<file path="config.mk">
export PLATFORM = asap7
export DESIGN_NAME = requant_arbiter
export DESIGN_NICKNAME = d
export VERILOG_FILES = /design/src/rtl/cnn_pkg.sv /design/src/rtl/rr_pick.sv /design/src/rtl/requant_arbiter.sv
export SDC_FILE = /design/constraint.sdc
export NUM_CORES = 1
export LEC_CHECK = 0
export BUFFER_PORTS_ARGS = -buffer_cell BUFx2_ASAP7_75t_R
export CORE_AREA = 0.8 0.8 53 53.2
export CORNER = TC
export CTS_CLUSTER_DIAMETER = 50
export CTS_CLUSTER_SIZE = 28
export DETAILED_ROUTE_END_ITERATION = 12
export DIE_AREA = 0 0 53.8 54
export PLACE_DENSITY = 0.36
export RECOVER_POWER = 100
export SLEW_MARGIN = 20
export SYNTH_ARGS = -nofsm -noshare
export SYNTH_HDL_FRONTEND = slang
export SYNTH_HIERARCHICAL = 1
export SYNTH_MINIMUM_KEEP_SIZE = 0
export SYNTH_SLANG_ARGS = --single-unit
</file>
<file path="constraint.sdc">
# times in ps, capacitances in fF
create_clock -name clk -period 1500 [get_ports clk]
set_input_delay 150 -clock clk [delete_from_list [all_inputs] [get_ports clk]]
set_output_delay 150 -clock clk [all_outputs]
set_load 1 [all_outputs]
</file>
<file path="src/rtl/cnn_pkg.sv">
`default_nettype none
// +--------------------------------------------------------------------------+
// | cnn_pkg : shared types for the requantizer arbitration slice             |
// | Rev 1.0 : initial release                                                |
// +--------------------------------------------------------------------------+
package cnn_pkg;

  localparam int c_max_nreq = 4;
  localparam int c_idx_w    = 2;

  typedef enum logic [1:0] {
    S_RUN     = 2'd0,
    S_DRAIN   = 2'd1,
    S_DRAINED = 2'd2
  } arb_state_t;

  typedef struct packed {
    logic               valid;
    logic [c_idx_w-1:0] idx;
  } tag_t;

endpackage
`default_nettype wire

</file>
<file path="src/rtl/rr_pick.sv">
`default_nettype none
// +--------------------------------------------------------------------------+
// | rr_pick : combinational round-robin picker, first set bit from ptr up    |
// | Rev 1.0 : initial release                                                |
// +--------------------------------------------------------------------------+
module rr_pick
  import cnn_pkg::*;
#(
  parameter int NREQ = 2
) (
  input  logic [NREQ-1:0]    req,
  input  logic [c_idx_w-1:0] ptr,
  output logic [NREQ-1:0]    grant
);

  logic w_found;

  always_comb begin
    grant   = '0;
    w_found = 1'b0;
    for (int k = 0; k < NREQ; k++) begin
      for (int i = 0; i < NREQ; i++) begin
        if (!w_found && req[i] && (i == (int'(ptr) + k) % NREQ)) begin
          grant[i] = 1'b1;
          w_found  = 1'b1;
        end
      end
    end
  end

endmodule
`default_nettype wire

</file>
<file path="src/rtl/requant_arbiter.sv">
`default_nettype none
// +--------------------------------------------------------------------------+
// | requant_arbiter : round-robin share of one requantize engine, tag-routed |
// | results, drain FSM. Optional REQ_ARB_CHECK_EN enables the sticky err.    |
// | Rev 1.0 : initial release                                                |
// +--------------------------------------------------------------------------+
module requant_arbiter
  import cnn_pkg::*;
#(
  parameter int NREQ        = 2,
  parameter int CH          = 16,
  parameter int ACC_W       = 32,
  parameter int REQ_LATENCY = 1,
  parameter int LSEL_W      = 2
) (
  input  logic                                clk,
  input  logic                                rst,
  input  logic [NREQ-1:0]                     req_valid,
  output logic [NREQ-1:0]                     req_ready,
  input  logic [NREQ-1:0][CH-1:0][ACC_W-1:0]  req_data,
  input  logic [NREQ-1:0][LSEL_W-1:0]         req_layer,
  output logic [CH-1:0][ACC_W-1:0]            rq_in_data,
  output logic                                rq_in_valid,
  output logic [LSEL_W-1:0]                   rq_layer_sel,
  input  logic                                rq_out_valid,
  output logic [NREQ-1:0]                     resp_valid,
  input  logic                                drain,
  output logic                                idle,
  output logic                                err
);

  arb_state_t                  r_state;
  arb_state_t                  w_state_nxt;
  logic [c_idx_w-1:0]          r_ptr;
  logic [c_idx_w-1:0]          r_tag;
  logic [NREQ-1:0]             w_pick;
  logic                        w_accept;
  logic [c_idx_w-1:0]          w_gidx;
  logic [c_idx_w-1:0]          w_ptr_nxt;
  logic [CH-1:0][ACC_W-1:0]    w_sel_data;
  logic [LSEL_W-1:0]           w_sel_layer;
  tag_t [REQ_LATENCY-1:0]      r_pipe;
  tag_t                        w_head;
  logic                        w_pipe_busy;
  logic                        w_busy_nxt;

  rr_pick #(.NREQ(NREQ)) u_rr_pick (
    .req   (req_valid),
    .ptr   (r_ptr),
    .grant (w_pick)
  );

  // drain gates the grant in the same cycle it rises
  assign req_ready = (r_state == S_RUN && !drain) ? w_pick : '0;
  assign w_accept  = |(req_ready & req_valid);

  always_comb begin
    w_gidx      = '0;
    w_ptr_nxt   = '0;
    w_sel_data  = '0;
    w_sel_layer = '0;
    for (int i = 0; i < NREQ; i++) begin
      if (req_ready[i]) begin
        w_gidx      = c_idx_w'(i);
        w_ptr_nxt   = (i == NREQ - 1) ? '0 : c_idx_w'(i + 1);
        w_sel_data  = req_data[i];
        w_sel_layer = req_layer[i];
      end
    end
  end

  always_ff @(posedge clk or posedge rst) begin
    if (rst) begin
      r_ptr        <= '0;
      r_tag        <= '0;
      rq_in_valid  <= 1'b0;
      rq_in_data   <= '0;
      rq_layer_sel <= '0;
    end else begin
      rq_in_valid <= w_accept;
      if (w_accept) begin
        r_ptr        <= w_ptr_nxt;
        r_tag        <= w_gidx;
        rq_in_data   <= w_sel_data;
        rq_layer_sel <= w_sel_layer;
      end
    end
  end

  // tag pipe mirrors the requantizer latency; the head lines up with out_valid
  always_ff @(posedge clk or posedge rst) begin
    if (rst) begin
      r_pipe <= '0;
    end else begin
      r_pipe[0] <= '{valid: rq_in_valid, idx: r_tag};
      for (int s = 1; s < REQ_LATENCY; s++) begin
        r_pipe[s] <= r_pipe[s-1];
      end
    end
  end

  assign w_head = r_pipe[REQ_LATENCY-1];

  always_comb begin
    w_pipe_busy = 1'b0;
    w_busy_nxt  = rq_in_valid;
    for (int s = 0; s < REQ_LATENCY; s++) begin
      w_pipe_busy = w_pipe_busy | r_pipe[s].valid;
    end
    for (int s = 0; s < REQ_LATENCY - 1; s++) begin
      w_busy_nxt = w_busy_nxt | r_pipe[s].valid;
    end
  end

  always_comb begin
    resp_valid = '0;
    for (int i = 0; i < NREQ; i++) begin
      if (rq_out_valid && w_head.valid && (w_head.idx == c_idx_w'(i))) begin
        resp_valid[i] = 1'b1;
      end
    end
  end

  always_ff @(posedge clk or posedge rst) begin
    if (rst) r_state <= S_RUN;
    else     r_state <= w_state_nxt;
  end

  // leave S_DRAIN as soon as nothing will remain in flight next cycle
  always_comb begin
    w_state_nxt = r_state;
    case (r_state)
      S_RUN:     if (drain) w_state_nxt = S_DRAIN;
      S_DRAIN: begin
        if (!drain)           w_state_nxt = S_RUN;
        else if (!w_busy_nxt) w_state_nxt = S_DRAINED;
      end
      S_DRAINED: if (!drain) w_state_nxt = S_RUN;
      default:   w_state_nxt = S_RUN;
    endcase
  end

  assign idle = !rq_in_valid && !w_pipe_busy && (r_state != S_DRAIN);

`ifdef REQ_ARB_CHECK_EN
  logic r_err;

  always_ff @(posedge clk or posedge rst) begin
    if (rst) begin
      r_err <= 1'b0;
    end else if (rq_out_valid != w_head.valid) begin
      r_err <= 1'b1;
    end
  end

  assign err = r_err;
`else
  assign err = 1'b0;
`endif

endmodule
`default_nettype wire

</file>
Yosys cells after proc, flatten, opt, wreduce, memory -nomap -nowiden
Index checks and enable logic that the tools add are counted.
- $add $sub $neg: 1
- eq/ne operators: 8
- multiplexer cells: 21
- bitwise logic cells: 2
- reduce and logical (&&, ||, !) cells: 25
- operators by type and width (cell ; count):
    $mux 512 ; 2
    $logic_not 32->1 ; 2
    $mux 2 ; 7
    $logic_and 1x1->1 ; 13
    $mux 1 ; 11
    $logic_not 1->1 ; 6
    $pmux 2 s3 ; 1
    $eq 2x1->1 const B ; 2
    $logic_not 2->1 ; 2
    $ne 2x2->1 const B ; 2
    $ne 3x3->1 const B ; 1
    $reduce_and 3->1 ; 1
    $and 2x2->2 ; 1
    $eq 2x2->1 const A ; 1
    $eq 2x2->1 const B ; 1
    $ne 2x1->1 const B ; 1
    $reduce_or 2->1 ; 1
    $add 1x1->1 const B ; 1
    $and 1x1->1 const A ; 1
- register bits after elaboration: 523
- bits of input ports: 1034
- output and inout bits: 521
- logic and storage cells: 80

Logic depth before layout (Yosys ltp)
- word-level depth: 18
- depth in mapped cells: 8
- depth with buffers taken out: 5

Cells and area by module
Netlist, hierarchy kept.
- by module, submodules not included (module ; instances ; cells each ; area an instance (um^2) ; seq. area each (um^2)):
    requant_arbiter ; 1 ; 2948 ; 410.529 ; 197.501
    rr_pick ; 1 ; 3 ; 0.277 ; 0.000

Worst setup path before layout
Ideal clock, no wire load.
- kind: input to output
- start point: input port drain
- end point: output port req_ready[0]
- arrival time: 269.6 ps
- data required time: 1350.0 ps
- setup slack: 1080.4 ps
- stages on the path: 5
- path buffers: 3
- cells stage by stage: INVx1 -> AND3x2 -> BUFx6f -> BUFx6f -> BUFx3
- cells in the longest elaborated chain, start to end: 3
- RTL lines (what ; RTL line ; RTL):
    from (decl) ; requant_arbiter.sv:27 ; input logic drain,
    $logic_not 1->1 ; -- ;
    $logic_and 1x1->1 ; requant_arbiter.sv:54 ; assign req_ready = (r_state == S_RUN && !drain) ? w_pick : '0;
    $mux 2 ; requant_arbiter.sv:54 ;
    to (decl) ; requant_arbiter.sv:19 ; output logic [NREQ-1:0] req_ready,
No other way between the ends.

Worst setup path after layout
- start point: input port req_valid[0]
- end point: register rq_in_data[368] (netlist bit)
- cells in the longest elaborated chain, start to end: 17
- elaborated cells between the ends (all ways): 21
- those cells by class: 9 x mux; 1 x bitwise; 11 x reduce/logical
- RTL lines (what ; RTL line ; RTL):
    from (decl) ; requant_arbiter.sv:18 ; input logic [NREQ-1:0] req_valid,
    $logic_and 1x1->1 ; rr_pick.sv:23 ; if (!w_found && req[i] && (i == (int'(ptr) + k) % NREQ)) begin
    $mux 1 ; rr_pick.sv:23 ;
    $logic_not 1->1 ; rr_pick.sv:23 ;
    $logic_and 1x1->1 (2 in series) ; rr_pick.sv:23 ;
    $mux 1 ; rr_pick.sv:23 ;
    $logic_not 1->1 ; rr_pick.sv:23 ;
    $logic_and 1x1->1 (2 in series) ; rr_pick.sv:23 ;
    $mux 1 ; rr_pick.sv:23 ;
    $logic_not 1->1 ; rr_pick.sv:23 ;
    $logic_and 1x1->1 (2 in series) ; rr_pick.sv:23 ;
    $mux 1 * ; rr_pick.sv:23 ;
    via w_pick[1] ; requant_arbiter.sv:36 ; logic [NREQ-1:0] w_pick;
    $mux 2 * ; requant_arbiter.sv:54 ;
    $and 2x2->2 ; requant_arbiter.sv:55 ; assign w_accept = |(req_ready & req_valid);
    $reduce_or 2->1 ; requant_arbiter.sv:55 ;
    to (signal assigned) ; requant_arbiter.sv:84 ; rq_in_data <= w_sel_data;
    to (decl) ; requant_arbiter.sv:22 ; output logic [CH-1:0][ACC_W-1:0] rq_in_data,
The timed path passes the listed nets; every way through them passes the cells marked *.
A chain may end at the register's enable or synchronous reset.

==> flow_metrics.tcl <==
set metrics [dict create \
    numCtsBuffers 22 \
    die_w_um 53.8 \
    critical-path-max-stage-delay_ps 223 \
    ant_nets 0 \
    synth_cells 2951 \
    layout_commonest_cell "BUFx2" \
    first_pass_iters 5 \
    cts-root-buf "BUFx16f" \
    synth_comb_area_leader "compound AO/OA/AOI/OAI gates" \
    routed-wl-m4_mm 3.48 \
    ios 1555 \
    synth_area_leaders "DFFASRHQNx1, AO32x1, OA21x2, OR3x1, INVx1" \
    design_area_um2 552 \
    die_area_um2 2910 \
    relSlewSlack_pct -86.3 \
    tns_ps 0 \
    clk_pin_slew_ps 24 \
    required_ps 1567 \
    grt-ovfl-total 0 \
    placed_cell_area_um2 539 \
    synthAdderAreaFrac_pct 0 \
    synth.avg_cell_area_um2 0.139 \
    netlist_area_um2 411 \
    synth.distinct_cells 23 \
    critical_path_class "in2reg" \
    clk_latency_ps 94 \
    holdWs_ps 55.7 \
    die_h_um 54 \
    endpoint_kind "flop" \
    clock-sinks 521 \
    timing.fmax_ghz 1.02 \
    first_global_vias 35900 \
    period_minus_slack_ps 978 \
    final_cell_mix "BUFx2, INVx1, DFFASRHQNx1, TIEHIx1" \
    wl_m3_mm 9.55 \
    startpoint_type "input port" \
    post-route-period-util_pct 65.2 \
    rows 194 \
    nFillCells 12100 \
    place.gp.congestion 0.632 \
    min_path_type "reg2reg" \
    static-leakage-power_nw 384 \
    drc_errors 0 \
    synth_area_leader_cell "DFFASRHQNx1" \
    cts.path.max_buffers 3 \
    violations "max-capacitance violations, max-slew violations" \
    slew_viol_final 390 \
    drt-total-wl_mm 23.4 \
    drive_above_1_share_pct 45.4 \
    maxCapViolCount 1 \
    yosys_warnings 33 \
    crit_arrival_ps 1045 \
    synth-simple-area-share_pct 11.2 \
    cellPowerDensity_nw_per_um2 4020 \
    synth_compound_area_share_pct 27.6 \
    outcome "finished, violations left" \
    maxUsedRoutingLayer "M7" \
    postCtsSetupBuffers 0 \
    tightest_slew_ps 596 \
    drtIter0Drc 1493 \
    rsz0062_at_grt "false" \
    hold_buffers 0 \
    grt_pass1_wl_mm 30.0 \
    routedWlPerCell_um 4.37 \
    cp_max_fo 84 \
    fin_worst_skew_ps 13.8 \
    core_area_um2 2730 \
    ctsResizeCount 0 \
    hpwl_mm 18.5 \
    wl_m2_mm 8.38 \
    netlist.area_leader.share_pct 48.1 \
    crit_top_cell "BUFx2" \
    ys_seq_area_share_pct 48.1 \
    hold_violations 0 \
    final-setup-viol-count 0 \
    crit_family "buffers and inverters" \
    grt_max_degree 153 \
    slowest_stage "NOR2x1" \
    area_delta_synth_final_pct 34.3 \
    htree_levels 1 \
    vdd_ir_drop_max_mv 1.17 \
    portBuffers 1553 \
    crit_buf_inv 5 \
    synthXorXnorAreaFrac_pct 0 \
    cts_tree "done" \
    path_cells "BUFx2 -> INVx1 -> OA21x2 -> AND4x1 -> NOR2x1 -> BUFx2 -> BUFx2 -> BUFx2 -> OA21x2" \
    via_per_inst 7.82 \
    start_util_pct 15.0 \
    ys_seq_elements 521 \
    track_usage_pct 9.07 \
    n_antenna_cell 0 \
    num_vias 41900 \
    fin_nets 5804 \
]
synthesized netlist by cell type (all sizes together):
master	instances
AND2	2
AND3	4
AND4	2
AO32	515
AOI21	2
AOI22	1
BUF	343
DFFASRHQN	521
INV	525
NAND2	1
NOR2	1
OA21	515
OA211	2
OR3	515
TIEHI	1
TIELO	1
power breakdown:
part           switching [mW]  leakage [nW]  internal [mW]
Sequential             0.0573          93.6          0.711
Clock                   0.146          16.1          0.148
Combinational           0.579           274          0.576
Total                   0.782           384           1.44
cells by family (layout without fill, tap and decap cells):
| kind of cell | after synthesis | in the layout |
|---|---|---|
| AND/OR/NAND/NOR | 525 | 525 |
| buffers and inverters | 868 | 2167 |
| other | 2 | 522 |
| AO/OA/AOI/OAI | 1035 | 1035 |
| flip-flops | 521 | 521 |
layer usage:
layer	GRT usage [%]	up-vias
M1	-	13700
M2	19.4	23300
M3	15.8	3832
M4	5.82	1030
M5	4.17	14
M6	0.0360	6
M7	0	-
per-stage QoR:
stage | cells | worst slack, ps | power (mW) | utilization [%]
final | 5354 | 522 | 2.22 | 20.2
after global routing | 5354 | 485 | 2.32 | 20.2
after CTS | 5341 | 858 | 2.25 | 20.1
after detailed placement | 5317 | 758 | 1.95 | 19.7
after global placement | 5316 | 766 | 1.95 | 19.7
after floorplan | 3471 | 629 | 1.47 | -
state kept, by name (all words and copies together) (netlist names):
register,cells
rq_layer_sel,2
r_state,2
r_ptr,1
w_pipe_busy,1
r_tag,1
rq_in_valid,1
rq_in_data,512
r_pipe,1
worst register-to-register path: stages (launching register included):
cell,delay (ps)
DFFASRHQNx1,79
AND2x4,32
AND4x1,97
NOR2x1,224
BUFx2,131
BUFx2,87
BUFx2,142
OA21x2,147
worst paths after layout:
check                                  startpoint                           to  slack [ps]  cells after the start
max in group asynchronous                     rst  rq_in_data[446]$_DFFE_PP0P_         802                      5
max reg2reg                r_state[0]$_DFFE_PP0P_  rq_in_data[368]$_DFFE_PP0P_         535                      7
min                          r_tag[0]$_DFFE_PP0P_          r_pipe[0]$_DFF_PP0_          56                      1
max                                  req_valid[0]  rq_in_data[368]$_DFFE_PP0P_         522                      9
min in group asynchronous                     rst  rq_in_data[165]$_DFFE_PP0P_         181                      2
min reg2reg                  r_tag[0]$_DFFE_PP0P_          r_pipe[0]$_DFF_PP0_          56                      1
layout make-up:
cell class                      instances  area [µm²]  area share (%)
Clock buffer                           23        9.71            1.76
Clock inverter                          1       0.321          0.0581
Inverter                              525        23.0            4.17
Multi-Input combinational cell       1560         159            28.9
Sequential cell                       521         198            35.8
Tap cell                              584        17.0            3.09
Tie cell                              522        22.8            4.14
Timing Repair Buffer                 1618         122            22.1
No activity file was read; power rests on OpenSTA's default activity.
